File: src/rtl/dmem_bridge.sv
// CPU data-memory bridge: forwards aligned loads/stores to a valid/ready bus,
// serves a small MMIO block locally, and reports faults and bus timeouts.
module dmem_bridge #(
    parameter int unsigned TIMEOUT_CYCLES = 255,
    parameter logic [31:0] MMIO_BASE      = 32'hFFFF_0000
) (
    input  logic        clk,
    input  logic        reset,
    input  logic [31:0] dmem_addr,
    input  logic [31:0] dmem_data_out,
    input  logic        dmem_read,
    input  logic        dmem_write,
    input  logic [3:0]  dmem_byte_enable,
    output logic [31:0] dmem_data_in,
    output logic        mem_stall,
    output logic        mem_fault,
    output logic        bus_req_valid,
    input  logic        bus_req_ready,
    output logic [31:0] bus_req_addr,
    output logic        bus_req_we,
    output logic [3:0]  bus_req_be,
    output logic [31:0] bus_req_wdata,
    input  logic        bus_rsp_valid,
    input  logic [31:0] bus_rsp_rdata,
    input  logic        bus_rsp_err
);
    localparam int unsigned DW = 32;
    localparam logic [DW-1:0] TMO_LIMIT = 32'(TIMEOUT_CYCLES);

    typedef enum logic [1:0] {
        S_IDLE = 2'd0,
        S_REQ  = 2'd1,
        S_RESP = 2'd2,
        S_DONE = 2'd3
    } state_e;

    state_e          state_q, state_d;
    logic [DW-1:0]   tmo_q, tmo_d;
    logic            fault_q, fault_d;
    logic [DW-1:0]   data_q, data_d;
    logic [DW-1:0]   addr_q, addr_d;
    logic            we_q, we_d;
    logic [3:0]      be_q, be_d;
    logic [DW-1:0]   wdata_q, wdata_d;
    logic [DW-1:0]   cycle_q, cycle_d;
    logic [DW-1:0]   scratch_q, scratch_d;

    logic            req_c;
    logic            fault_now_c;
    logic            nop_store_c;
    logic            is_mmio_c;
    logic            local_c;
    logic            expire_c;
    logic [DW-1:0]   mmio_rdata_c;

    // Classify the CPU request presented in IDLE
    always_comb begin
        req_c       = dmem_read | dmem_write;
        fault_now_c = (dmem_read & dmem_write)
                    | ((dmem_byte_enable == 4'b1111) && (dmem_addr[1:0] != 2'b00))
                    | (((dmem_byte_enable == 4'b0011) || (dmem_byte_enable == 4'b1100))
                       && dmem_addr[0]);
        nop_store_c = dmem_write & (dmem_byte_enable == 4'b0000);
        is_mmio_c   = (dmem_addr[31:16] == MMIO_BASE[31:16]);
        local_c     = fault_now_c | nop_store_c | is_mmio_c;
        expire_c    = (tmo_q + 32'd1) >= TMO_LIMIT;
    end

    // MMIO read mux: word 0 is the cycle counter, word 1 the scratch register
    always_comb begin
        mmio_rdata_c = '0;
        if (dmem_addr[15:2] == 14'd0) begin
            mmio_rdata_c = cycle_q;
        end else if (dmem_addr[15:2] == 14'd1) begin
            mmio_rdata_c = scratch_q;
        end
    end

    // FSM state register
    always_ff @(posedge clk) begin
        if (reset) begin
            state_q <= S_IDLE;
        end else begin
            state_q <= state_d;
        end
    end

    // FSM next-state logic; a real handshake/response wins over timeout
    always_comb begin
        state_d = state_q;
        case (state_q)
            S_IDLE: begin
                if (req_c) begin
                    state_d = local_c ? S_DONE : S_REQ;
                end
            end
            S_REQ: begin
                if (bus_req_ready) begin
                    state_d = S_RESP;
                end else if (expire_c) begin
                    state_d = S_DONE;
                end
            end
            S_RESP: begin
                if (bus_rsp_valid || expire_c) begin
                    state_d = S_DONE;
                end
            end
            default: state_d = S_IDLE;
        endcase
    end

    // FSM outputs decoded from the state register (stall also sees the request)
    always_comb begin
        mem_stall     = 1'b0;
        bus_req_valid = 1'b0;
        case (state_q)
            S_IDLE:  mem_stall = req_c;
            S_REQ: begin
                mem_stall     = 1'b1;
                bus_req_valid = 1'b1;
            end
            S_RESP:  mem_stall = 1'b1;
            default: mem_stall = 1'b0;
        endcase
    end

    // Datapath next values: payload capture, timeout, load data, MMIO registers
    always_comb begin
        tmo_d     = tmo_q;
        fault_d   = 1'b0;
        data_d    = data_q;
        addr_d    = addr_q;
        we_d      = we_q;
        be_d      = be_q;
        wdata_d   = wdata_q;
        cycle_d   = cycle_q + 32'd1;
        scratch_d = scratch_q;
        case (state_q)
            S_IDLE: begin
                if (req_c) begin
                    if (fault_now_c) begin
                        fault_d = 1'b1;
                        data_d  = '0;
                    end else if (nop_store_c) begin
                        data_d = data_q;
                    end else if (is_mmio_c) begin
                        if (dmem_read) begin
                            data_d = mmio_rdata_c;
                        end else if (dmem_addr[15:2] == 14'd1) begin
                            for (int i = 0; i < 4; i++) begin
                                if (dmem_byte_enable[i]) begin
                                    scratch_d[8*i +: 8] = dmem_data_out[8*i +: 8];
                                end
                            end
                        end
                    end else begin
                        tmo_d   = '0;
                        addr_d  = {dmem_addr[31:2], 2'b00};
                        we_d    = dmem_write;
                        be_d    = dmem_byte_enable;
                        wdata_d = dmem_data_out;
                    end
                end
            end
            S_REQ: begin
                tmo_d = tmo_q + 32'd1;
                if (!bus_req_ready && expire_c) begin
                    fault_d = 1'b1;
                    data_d  = '0;
                end
            end
            S_RESP: begin
                tmo_d = tmo_q + 32'd1;
                if (bus_rsp_valid) begin
                    if (bus_rsp_err) begin
                        fault_d = 1'b1;
                        data_d  = '0;
                    end else if (!we_q) begin
                        data_d = bus_rsp_rdata;
                    end
                end else if (expire_c) begin
                    fault_d = 1'b1;
                    data_d  = '0;
                end
            end
            default: fault_d = 1'b0;
        endcase
    end

    // Datapath registers
    always_ff @(posedge clk) begin
        if (reset) begin
            tmo_q     <= '0;
            fault_q   <= 1'b0;
            data_q    <= '0;
            addr_q    <= '0;
            we_q      <= 1'b0;
            be_q      <= '0;
            wdata_q   <= '0;
            cycle_q   <= '0;
            scratch_q <= '0;
        end else begin
            tmo_q     <= tmo_d;
            fault_q   <= fault_d;
            data_q    <= data_d;
            addr_q    <= addr_d;
            we_q      <= we_d;
            be_q      <= be_d;
            wdata_q   <= wdata_d;
            cycle_q   <= cycle_d;
            scratch_q <= scratch_d;
        end
    end

    assign dmem_data_in  = data_q;
    assign mem_fault     = fault_q;
    assign bus_req_addr  = addr_q;
    assign bus_req_we    = we_q;
    assign bus_req_be    = be_q;
    assign bus_req_wdata = wdata_q;

endmodule

File: config.mk
export PLATFORM = asap7
export DESIGN_NAME = dmem_bridge
export DESIGN_NICKNAME = d
export VERILOG_FILES = /design/src/rtl/dmem_bridge.sv
export SDC_FILE = /design/constraint.sdc
export NUM_CORES = 1
export LEC_CHECK = 0
export ABC_AREA = 1
export BUFFER_PORTS_ARGS = -buffer_cell BUFx2_ASAP7_75t_R
export CAP_MARGIN = 10
export CELL_PAD_IN_SITES_DETAIL_PLACEMENT = 2
export CELL_PAD_IN_SITES_GLOBAL_PLACEMENT = 2
export CORE_MARGIN = 1.2
export CORE_UTILIZATION = 33
export CORNER = TC
export DETAILED_ROUTE_END_ITERATION = 10
export PLACE_DENSITY = 0.9
export SYNTH_ARGS = -nofsm -noshare
export SYNTH_HDL_FRONTEND = slang
export SYNTH_SLANG_ARGS = --single-unit
File: constraint.sdc
# times in ps, capacitances in fF
create_clock -name clk -period 440 [get_ports clk]
set_clock_uncertainty 15 [all_clocks]
set_input_delay 22 -clock clk [delete_from_list [all_inputs] [get_ports clk]]
set_output_delay 22 -clock clk [all_outputs]
set_load 5 [all_outputs]
Word-level counts from Yosys, hierarchy flattened

Cells that the tools add are included.

Bitwise operators: 11
$add $sub $neg: 2
Order comparisons: 1
Muxes and demuxes: 33
Eq/ne operators: 19
Reductions and logical operators: 21

Operators by type and width:

| cell                    | count |
|---|---|
| $mux W32                | 16 |
| $pmux W32 S3            | 1 |
| $add A32 B1 Y32 const B | 2 |
| $pmux W32 S2            | 1 |
| $reduce_and A8 Y1       | 5 |
| $ge A32 B8 Y1 const B   | 1 |
| $eq A16 B16 Y1 const B  | 1 |
| $ne A3 B3 Y1 const B    | 5 |
| $eq A14 B1 Y1 const B   | 1 |
| $logic_not A14 Y1       | 1 |
| $ne A2 B2 Y1 const B    | 6 |
| $mux W2                 | 5 |
| $reduce_and A5 Y1       | 2 |
| $eq A4 B4 Y1 const B    | 2 |
| $mux W1                 | 7 |
| $pmux W2 S3             | 1 |
| $or A1 B1 Y1            | 5 |
| $eq A4 B2 Y1 const B    | 1 |
| $logic_not A4 Y1        | 1 |
| $ne A4 B4 Y1 const B    | 1 |
| $not A1 Y1              | 4 |
| $reduce_bool A2 Y1      | 2 |
| $logic_and A1 B1 Y1     | 3 |
| $pmux W1 S3             | 1 |
| 10 further kinds        | 12 |

Register bits after elaboration: 198
Output and inout port bits: 104
Input port bits: 107
Word-level logic and storage cells: 100

Logic depth before layout (Yosys ltp)

Gate-level depths: netlist of run 1.

Depth in word-level cells: 9
Depth in mapped cells: 17
Depth with buffers taken out: 15

Least setup slack after synthesis of run 1

Ideal clock, no wire load.

Kind: reg2reg
Start: register tmo_q[1]
End: register data_q[10], in the netlist dmem_data_in[10]
Path buffers: 2
Arrival: 396.2 ps
Path slack: 7.3 ps
Stages on the path, launching flop included: 15
Setup time: 21.5 ps
Path through: DFFHQNx1 > NOR2x2 > NAND2x2 > NOR2x1 > AND2x2 > NAND2x2 > XNOR2x2 > AND3x4 > NAND2x2 > NOR3x1 > AOI21x1 > BUFx6f > BUFx6f > NAND3x1 > AOI21x1

Longest elaborated chain between the ends: 5
Elaborated cells between the ends (all ways): 6
Those cells by class: add/sub (1); order compare (1); eq/ne (2); reduce/logical (2)

Ends and longest elaborated chain:

| what                                   | line | text |
|---|---|---|
| from (decl)                            | 38   | `logic [DW-1:0] tmo_q, tmo_d;` |
| from (signal assigned)                 | 204  | `tmo_q <= tmo_d;` |
| $add A32 B1 Y32 (*)                    | 66   | `expire_c = (tmo_q + 32'd1) >= TMO_LIMIT;` |
| $ge A32 B8 Y1 (*)                      | 66   |  |
| $logic_and A1 B1 Y1                    | 168  | `if (!bus_req_ready && expire_c) begin` |
| $ne A2 B2 Y1 (no source line)          | n/a  |  |
| $reduce_and A8 Y1 (no source line) (*) | n/a  |  |
| to (signal assigned)                   | 206  | `data_q <= data_d;` |
| to (decl)                              | 40   | `logic [DW-1:0] data_q, data_d;` |

Every way passes the cells marked *; elsewhere a longest branch is shown, timed or not.
A chain may end at the register's enable or synchronous reset.

Worst setup path after layout of run 1

Start: register tmo_q[10]
End: register data_q[14], in the netlist dmem_data_in[14]

Same word-level chain as after synthesis.

==> results of run 1 <==
state kept, by name (all words and copies together), names as in the netlist:
register       count
scratch_q         32
bus_req_wdata     32
bus_req_addr      30
bus_req_we         1
bus_req_be         4
mem_fault          1
state_q            2
dmem_data_in      32
tmo_q             32
cycle_q           32
worst max path at each step:
stage                     startpoint               end  slack [ps]  cells after the start
after floorplan             tmo_q[1]  dmem_data_in[10]           7                     14
after global placement     tmo_q[16]  dmem_data_in[13]       -0.07                     14
after detailed placement    tmo_q[0]   dmem_data_in[9]         -12                     13
after CTS                   tmo_q[1]  dmem_data_in[18]        -0.6                     16
after global routing       tmo_q[12]  dmem_data_in[14]         -37                     17
final                      tmo_q[10]  dmem_data_in[14]         -23                     17
power breakdown:
| part | total (mW) | switching [mW] | internal (mW) |
|---|---|---|---|
| clock | 0.606 | 0.253 | 0.353 |
| combinational | 0.545 | 0.321 | 0.224 |
| sequential | 0.624 | 0.0303 | 0.593 |
synthesized netlist by cell type, drive strengths merged:
cell	instances	area share (%)
AND2	24	1.3
AND3	68	3.7
AOI21	48	3.4
NOR2	142	7.7
OA21	99	6.1
DFFHQN	198	35
AOI211	3	0.32
TIELO	1	0.026
AND4	8	0.49
OR4	3	0.19
XOR2	5	0.49
OA22	1	0.088
XNOR2	6	0.58
INV	263	7.0
AOI22	36	3.2
OA211	67	4.7
NAND2	162	8.9
OAI22	33	2.9
BUF	81	4.1
NOR3	6	0.58
OR5	2	0.14
OR3	8	0.42
AO21	21	1.1
NAND3	41	4.0
OR2	2	0.11
AND5	2	0.14
OAI21	49	3.5
what timing repair did:
| action | 4_1_cts | 5_1_grt |
|---|---|---|
| resized for setup | 19 | 48 |
| setup buffers | 20 | 19 |
| endpoints found under the setup margin | 34 | 43 |
| hold buffers | 300 | 1 |
| cloned | 2 | 8 |
| pin swaps | 12 | 33 |
| hold endpoints to repair | 134 | 14 |
placed cells by master, fill, tap and decap left out, types with 3 or more instances in the layout:
cell / count
AND2x2: 22
AND3x1: 65
AND4x1: 8
AO21x1: 21
AOI211x1: 3
AOI21x1: 48
AOI22x1: 36
BUFx12f: 7
BUFx16f: 16
BUFx2: 510
BUFx24: 4
BUFx3: 74
BUFx6f: 23
DFFHQNx1: 198
INVx1: 257
INVx2: 5
INVx3: 4
NAND2x1: 148
NAND2x2: 14
NAND3x1: 37
NAND3x2: 4
NOR2x1: 133
NOR2x2: 9
NOR3x1: 6
OA211x2: 67
OA21x2: 99
OAI21x1: 49
OAI22x1: 33
OR3x1: 8
OR4x1: 3
XNOR2x2: 6
XOR2x2: 4
worst max-delay path, cell delays in order (launching register included):
cell	delay, ps
DFFHQNx1	68
NOR2x1	28
NAND2x1	25
NOR2x1	21
NAND2x2	27
BUFx3	27
OAI21x1	16
NAND2x1	25
NAND2x1	15
NOR2x1	14
NAND2x1	12
NOR2x1	23
AOI21x1	17
OAI21x1	18
BUFx6f	24
BUFx10	25
OAI21x1	13
AOI21x1	17
area by class of cell:
type	count	area [sq um]	share of cell area [%]
clock buffer	22	6.90	3.10
clock inverter	10	1.74	0.779
inverter	263	11.6	5.21
multi-input combinational	836	90.4	40.6
sequential	198	57.7	25.9
tap	164	4.78	2.15
tie	2	0.0875	0.0393
timing repair buffer	616	49.5	22.2
logic make-up after synthesis:
kind of cell,Yosys count
flip-flops,198
other,1
AO/OA/AOI/OAI,357
XOR/XNOR,11
buffers and inverters,344
AND/OR/NAND/NOR,468
metrics by stage:
stage / area (sq um) / std cells / TNS, ps
final: 223 / 2111 / -396
after global routing: 223 / 2111 / -915
after global placement: 184 / 1728 / -0.0729
after floorplan: 165 / 1380 / 0
after detailed placement: 184 / 1728 / -303
after CTS: 217 / 2082 / -1.42
layer usage:
layer	track usage, %	up-vias	share of wire, %
M5	2.94	4	2.9
M7	0	-	0.17
M3	26.1	841	53
M1	-	5560	-
M2	23.8	8638	35
M6	0	4	0
M4	3.83	168	8.0
==> run_results.csv, run 1 <==
group,metric,value,unit
run_status,status,"finished, violations left",
run_status,failed_checks,"negative setup slack",
synth,avgSynthCellArea,0.120,sq um
worst_setup_path,rr_startpoint,"tmo_q[10]",
sta,worst_slew_pin_slew,248,ps
drt,num_vias,15200,
drt,drtPass1Iterations,4,
global_routing,grt_pass1_wl,8.85,mm
drt,drtAntennaViolNets,0,
worst_setup_path,r2r_slack,-23,ps
pwr,p_total,1.77,mW
die,io_pins,211,
synth,synth_compound_area_share,25.3,%
worst_setup_path,startpoint_type,"flip-flop",
synth,synth-xor-area-share,1.08,%
placed_design,gp_congestion,0.569,
placed_design,place_ws,-12.3,ps
pwr,powerDensity,7970,nW/um^2
pwr,p_leak,215,nW
sta,rsz0062_at_grt,"true",
sta,post-route-period-util,105,%
sta,hold_slack,3.36,ps
clock_network,clockBufferDepth,2,
global_routing,grt_max_degree,79,
die,die_w,24.8,um
clock_network,cts_tree,"done",
die,rows,82,
synth,synth_seq_cells,198,
final_layout,synthToLayoutAreaGrowth,34.8,%
drt,via_per_inst,7.21,
worst_hold_path,whs_path_depth,4,
job,max_cap_violations,0,
die,die_y,24.8,um
sta,setup_ws,-23.3,ps
die,die_area,614,sq um
clock_network,clock-sinks,198,
synth,synthAdderAreaFrac,0,%
sta,fmax,2.16,GHz
drt,remaining_drc_errors,0,
final_layout,nets,2041,
final_layout,nFillCells,3188,
drt,drtIter0Drc,253,
die,core_area,494,sq um
final_layout,final_util,45.1,%
worst_hold_path,min_from,"dmem_read",
synth,syn_inst,1379,
clock_network,insertion_delay,84,ps
worst_setup_path,path_class,"flip-flop to flip-flop",
sta,setup_violations,33,
synth,ys_types,36,
placed_design,portBuffers,208,
synth,synthSimpleGateAreaFrac,27.6,%
sta,period_minus_slack,463,ps
global_routing,track_usage,11.8,%
clock_network,clockRootBuffer,"BUFx8",
synth,yosysSeqAreaShare,35.0,%
worst_hold_path,min_path_type,"primary input to flip-flop",
clock_network,cts.htree.levels,4,
pwr,vdd_drop_max,2.97,mV
sta,slew_violations,0,
worst_setup_path,r2r-end,"dmem_data_in[14]",
worst_setup_path,crit_path_end_kind,"flip-flop",
drt,wl_m3,3.49,mm
worst_setup_path,critPathMaxFanout,6,
final_layout,antennaDiodeCount,0,
drt,wl_per_cell,3.09,um
worst_setup_path,ff2ff_path_depth,17,
placed_design,dp_hpwl,3.60,mm
clock_network,clkTransAtPathRegs,15,ps
worst_setup_path,crit_arrival,508,ps
drt,drt_wl_total,6.53,mm
worst_setup_path,critical_path_required,485,ps
drt,routed-wl-m4,523,um
sta,hold_viol_final,0,
sta,slew_headroom,22.4,%
synth,netlist_area,165,sq um
global_routing,gr-total-overflow,0,
global_routing,first_global_vias,14600,
clock_network,numCtsBuffers,17,
die,start_util,33.5,%
drt,wirelength_m2,2.31,mm
synth,synth_warnings,1,
synth,synth_comb_area_leader,"simple AND/OR/NAND/NOR gates",
final_layout,drive_gt1_share,45.6,%
worst_hold_path,hold-path-endpoint,"mem_fault",
Power figures use the tool's default switching activity.
==> inputs of run 2 (changes only) <==
--- a/config.mk
+++ b/config.mk
@@ -11,10 +11,10 @@
 export CELL_PAD_IN_SITES_DETAIL_PLACEMENT = 2
 export CELL_PAD_IN_SITES_GLOBAL_PLACEMENT = 2
 export CORE_MARGIN = 1.2
-export CORE_UTILIZATION = 33
+export CORE_UTILIZATION = 36
 export CORNER = TC
 export DETAILED_ROUTE_END_ITERATION = 10
-export PLACE_DENSITY = 0.9
+export PLACE_DENSITY = 0.92
 export SYNTH_ARGS = -nofsm -noshare
 export SYNTH_HDL_FRONTEND = slang
 export SYNTH_SLANG_ARGS = --single-unit
==> constraint.sdc (replaced) <==
# times in ps, capacitances in fF
create_clock -name clk -period 490 [get_ports clk]
set_clock_uncertainty 15 [all_clocks]
set_input_delay 24.5 -clock clk [delete_from_list [all_inputs] [get_ports clk]]
set_output_delay 24.5 -clock clk [all_outputs]
set_load 5 [all_outputs]
==> run_results.csv, run 2 (same netlist as run 1, synthesis figures left out) <==
group,metric,value,unit
worst_setup_path,path_delay_family,"simple AND/OR/NAND/NOR gates",
pwr,p_leak,194,nW
worst_setup_path,cp_cell_sequence,"NOR2x1 -> NAND2x2 -> NOR2x1 -> AND2x2 -> NAND2x2 -> XNOR2x2 -> NAND2x1 -> NOR2x2 -> NAND2x2 -> NOR3x1 -> AOI21x1 -> BUFx10 -> NAND3x1 -> AOI21x1",
sta,slew_headroom,25.1,%
die,die_w,23.8,um
final_layout,final_common_cell,"BUFx2",
worst_setup_path,path_buf_inv,1,
final_layout,mostFrequentLayoutCells,"BUFx2, INVx1, DFFHQNx1",
sta,period_minus_slack,478,ps
final_layout,synthToLayoutAreaGrowth,28.1,%
placed_design,dpl_cell_area,181,sq um
sta,setup_violations,0,
drt,drt_wl_total,5.43,mm
final_layout,nets,1951,
drt,remaining_drc_errors,0,
worst_setup_path,startpoint_type,"flip-flop",
drt,drtIter0Drc,181,
worst_setup_path,crit_path_end_kind,"flip-flop",
clock_network,cts.htree.levels,4,
worst_setup_path,critical_path_required,537,ps
drt,wl_per_cell,2.70,um
worst_setup_path,critPathMaxFanout,33,
global_routing,grt_max_degree,73,
drt,num_vias,14100,
sta,slew_violations,0,
sta,setup_ws,12.2,ps
placed_design,gp_congestion,0.565,
final_layout,postLayoutCellArea,212,sq um
drt,drtPass1Iterations,4,
worst_setup_path,r2r-end,"dmem_data_in[21]",
sta,hold_slack,4.65,ps
worst_hold_path,min_path_type,"primary input to flip-flop",
worst_setup_path,r2r_slack,12,ps
worst_hold_path,whs_path_depth,6,
clock_network,clockRootBuffer,"BUFx8",
pwr,powerDensity,7220,nW/um^2
sta,fin_setup_tns,0,ps
worst_hold_path,min_from,"bus_rsp_rdata[23]",
placed_design,portBuffers,208,
final_layout,nFillCells,3079,
global_routing,gr-total-overflow,0,
die,start_util,36.8,%
global_routing,grt_pass1_wl,8.09,mm
sta,post-route-period-util,97.5,%
worst_setup_path,path_class,"flip-flop to flip-flop",
die,rows,78,
placed_design,place_ws,14.9,ps
clock_network,clkTransAtPathRegs,16,ps
global_routing,first_global_vias,14000,
worst_hold_path,hold-path-endpoint,"dmem_data_in[23]",
run_status,status,"complete, no violations",
final_layout,final_util,47.1,%
worst_setup_path,rr_startpoint,"tmo_q[16]",
die,io_pins,211,
clock_network,clock-sinks,198,
drt,via_per_inst,7.03,
global_routing,track_usage,11.4,%
placed_design,dp_hpwl,3.32,mm
worst_setup_path,crit_top_cell,"NAND2x2",
final_layout,antennaDiodeCount,0,
sta,worst_slew_pin_slew,240,ps
job,max_cap_violations,0,
final_layout,drive_gt1_share,42.5,%
worst_setup_path,crit_cells,14,
clock_network,insertion_delay,82,ps
die,core_area,449,sq um
worst_setup_path,ff2ff_path_depth,14,
worst_setup_path,critPathMaxStageDelay,70,ps
die,die_area,567,sq um
die,die_y,23.8,um
pwr,vdd_drop_max,3.34,mV
sta,fmax,2.09,GHz
clock_network,cts_tree,"done",
worst_setup_path,crit_arrival,524,ps
drt,drtAntennaViolNets,0,
clock_network,numCtsBuffers,17,
worst_setup_path,cpMaxStageDelayCell,"DFFHQNx1",
sta,hold_viol_final,0,
clock_network,clockBufferDepth,2,
==> run 2: cell types whose count changed in the layout (fill, tap and decap cells not counted), moves of 3 or more <==
cell,previous run,this run
INVx2,5,2
DFFHQNx2,0,4
DFFHQNx1,198,194
BUFx12f,7,0
BUFx3,74,22
NAND2x1,148,152
BUFx2,510,497
INVx3,4,1
NAND3x1,37,41
INVx1,257,260
BUFx6f,23,6
NAND3x2,4,0
NAND2x2,14,10
==> run 2: what timing repair did <==
item / CTS / global route
setup buffers: 0 / 8
hold endpoints to repair: 146 / 0
resized for setup: 0 / 9
endpoints found under the setup margin: 0 / 32
hold buffers: 288 / 0
==> run 2: metrics by stage <==
stage                     cells  power (mW)
after floorplan            1380       0.853
after global placement     1685       0.922
final                      2013        1.53
after detailed placement   1685       0.928
after global routing       2013        1.56
after CTS                  2005        1.51
==> run 2: routing by layer <==
metal	wire (um)	track usage, %	vias up	share of wire [%]
M5	122	2.21	0	2.2
M6	0	0	0	0
M7	0	0	-	0
M1	-	-	5384	-
M4	443	3.88	116	8.2
M2	2180	25.4	7988	40
M3	2690	23.8	655	49
==> run 2: final cells by class <==
class                           instances  area [sq um]  area share, %
Tie cell                                2        0.0875         0.0413
Clock buffer                           21          6.69           3.16
Sequential cell                       198          57.8           27.3
Inverter                              263          11.6           5.46
Timing Repair Buffer                  526          39.3           18.6
Tap cell                              156          4.55           2.15
Multi-Input combinational cell        836          89.4           42.3
Clock inverter                         11          2.25           1.06
==> run 2: worst max path at each step <==
stage	startpoint	slack [ps]	endpoint
after floorplan	tmo_q[1]	57	dmem_data_in[10]
after detailed placement	tmo_q[15]	15	dmem_data_in[21]
after global placement	tmo_q[15]	26	dmem_data_in[15]
after CTS	tmo_q[15]	1	dmem_data_in[22]
final	tmo_q[16]	12	dmem_data_in[21]
after global routing	tmo_q[1]	-3	dmem_data_in[12]
==> run 2: worst min-delay path: stages <==
cell and delay [ps]:
BUFx2 15, BUFx2 17, INVx1 12, OAI22x1 14, NAND3x1 19, AOI21x1 11
==> run 2: where the power goes <==
group / switching [mW] / internal, mW / total [mW]
logic: 0.267 / 0.161 / 0.427
clock network: 0.228 / 0.312 / 0.539
registers: 0.0279 / 0.533 / 0.561
==> inputs of run 3 (changes only) <==
--- a/config.mk
+++ b/config.mk
@@ -11,10 +11,11 @@
 export CELL_PAD_IN_SITES_DETAIL_PLACEMENT = 2
 export CELL_PAD_IN_SITES_GLOBAL_PLACEMENT = 2
 export CORE_MARGIN = 1.2
-export CORE_UTILIZATION = 36
+export CORE_UTILIZATION = 37
 export CORNER = TC
+export CTS_BUF_LIST = BUFx8_ASAP7_75t_R
 export DETAILED_ROUTE_END_ITERATION = 10
-export PLACE_DENSITY = 0.92
+export PLACE_DENSITY = 0.94
 export SYNTH_ARGS = -nofsm -noshare
 export SYNTH_HDL_FRONTEND = slang
 export SYNTH_SLANG_ARGS = --single-unit
==> run_results.csv, run 3 (same netlist as run 1, synthesis figures left out) <==
group,metric,value,unit
die,rows,77,
sta,slew_headroom,33.2,%
drt,drtIter0Drc,182,
placed_design,gp_congestion,0.553,
sta,setup_violations,0,
worst_setup_path,path_delay_family,"simple AND/OR/NAND/NOR gates",
clock_network,insertion_delay,68,ps
worst_setup_path,critPathMaxStageDelay,69,ps
final_layout,drive_gt1_share,38.5,%
pwr,p_int,0.798,mW
pwr,switching_share,37.5,%
final_layout,register_area,57.8,sq um
die,die_y,23.5,um
sta,fmax,2.10,GHz
pwr,p_total,1.28,mW
sta,hold_viol_final,0,
pwr,p_leak,179,nW
global_routing,grt_pass1_wl,7.65,mm
global_routing,gr-total-overflow,0,
sta,hold_slack,5.01,ps
clock_network,clkTransAtPathRegs,22,ps
drt,num_vias,13500,
worst_setup_path,crit_path_start,"tmo_q[1]",
final_layout,nFillCells,2953,
worst_setup_path,crit_arrival,513,ps
drt,drtPass1Iterations,3,
final_layout,multiInputGateArea,89.2,sq um
pwr,power.switching,0.478,mW
final_layout,mostFrequentLayoutCells,"BUFx2, INVx1, DFFHQNx1",
worst_setup_path,rr_startpoint,"tmo_q[1]",
sta,worst_slew_pin_slew,214,ps
global_routing,grt_max_degree,74,
placed_design,dpl.cell_count,1685,
clock_network,clock-sinks,198,
final_layout,antennaDiodeCount,0,
worst_setup_path,path_buf_inv,1,
die,die_w,23.5,um
run_status,status,"complete, no violations",
sta,post-route-period-util,97.3,%
die,core_area,438,sq um
worst_setup_path,path_class,"flip-flop to flip-flop",
worst_hold_path,min_from,"bus_rsp_rdata[24]",
worst_setup_path,critPathMaxFanout,18,
drt,drt_wl_total,5.10,mm
worst_setup_path,cpMaxStageDelayCell,"DFFHQNx1",
clock_network,clockBufferDepth,2,
clock_network,numCtsBuffers,17,
worst_hold_path,min_path_type,"primary input to flip-flop",
global_routing,first_global_vias,13300,
drt,wl_per_cell,2.68,um
die,io_pins,211,
drt,drtAntennaViolNets,0,
sta,rsz0062_at_grt,"true",
pwr,pwr-share-comb,30.4,%
final_layout,nets,1843,
worst_setup_path,cp_cell_sequence,"NOR2x2 -> NAND2x2 -> NOR2x1 -> AND2x2 -> NAND2x2 -> XNOR2x2 -> AND3x4 -> NAND2x2 -> NOR3x1 -> AOI21x1 -> BUFx6f -> NAND3x1 -> AOI21x1",
final_layout,final_common_cell,"BUFx2",
die,die_area,554,sq um
drt,remaining_drc_errors,0,
worst_setup_path,crit_path_end_kind,"flip-flop",
worst_setup_path,critical_path_required,526,ps
clock_network,cts_tree,"done",
worst_setup_path,crit_top_cell,"NAND2x2",
placed_design,portBuffers,208,
global_routing,track_usage,10.8,%
drt,via_per_inst,7.12,
pwr,p_seq_share,43.5,%
final_layout,stdcell_count,1903,
sta,slew_violations,0,
pwr,p_clk_share,26.1,%
final_layout,synthToLayoutAreaGrowth,21.1,%
pwr,vdd_drop_max,2.26,mV
die,start_util,37.7,%
final_layout,final_util,45.7,%
placed_design,dp_hpwl,3.34,mm
sta,period_minus_slack,477,ps
worst_setup_path,startpoint_type,"flip-flop",
job,max_cap_violations,0,
pwr,powerDensity,6380,nW/um^2
clock_network,clockRootBuffer,"BUFx8",
clock_network,cts.htree.levels,4,
-- run 3: per-layer routing --
layer | GRT usage, % | vias up | share of wire, % | wire length [um]
M7 | 0 | - | 0 | 0
M6 | 0 | 0 | 0 | 0
M5 | 2.38 | 0 | 2.2 | 110
M4 | 3.82 | 105 | 8.6 | 440
M3 | 22.0 | 627 | 48 | 2450
M2 | 24.6 | 7640 | 41 | 2090
M1 | - | 5168 | - | -
-- run 3: what timing repair did --
| action | in CTS | in global routing |
|---|---|---|
| gates resized for setup | 0 | 2 |
| endpoints found under the hold margin | 133 | 0 |
| endpoints found under the setup margin | 0 | 5 |
| hold buffers | 174 | 0 |
| setup buffers | 0 | 12 |
-- run 3: cell type report --
class / count / area share (%)
Tap cell: 154 / 2.25
Inverter: 263 / 5.78
Clock buffer: 17 / 1.49
Timing Repair Buffer: 418 / 15.7
Clock inverter: 15 / 1.24
Sequential cell: 198 / 28.9
Multi-Input combinational cell: 836 / 44.6
Tie cell: 2 / 0.0437
-- run 3: path summary, 6_finish.rpt --
path | cells after the start | endpoint | slack, ps
worst max-delay path | 13 | dmem_data_in[6] | 13
worst min-delay path | 6 | dmem_data_in[24] | 5
worst max register to register | 13 | dmem_data_in[6] | 13
worst min register to register | 1 | cycle_q[30] | 39
-- run 3: through the flow --
stage | setup TNS (ps) | setup slack (ps) | area [sq um]
after floorplan | 0 | 57.3 | 165
final | 0 | 13.1 | 200
after global routing | -15.0 | -4.58 | 200
after global placement | 0 | 37.7 | 181
after CTS | 0 | 8.61 | 199
after detailed placement | 0 | 27.6 | 181
-- run 3: worst register-to-register path, stage delays in order (launching register included) --
cell and delay (ps):
DFFHQNx1 69, NOR2x2 27, NAND2x2 33, NOR2x1 30, AND2x2 38, NAND2x2 19, XNOR2x2 45, AND3x4 30
NAND2x2 14, NOR3x1 26, AOI21x1 28, BUFx6f 33, NAND3x1 37, AOI21x1 14
-- run 3: power groups by stage --
stage,sequential (mW),combinational [mW],clock [mW]
after CTS,0.553,0.379,0.334
after global placement,0.572,0.350,0
final,0.556,0.388,0.333
after detailed placement,0.573,0.355,0
after floorplan,0.569,0.284,0
after global routing,0.557,0.404,0.349
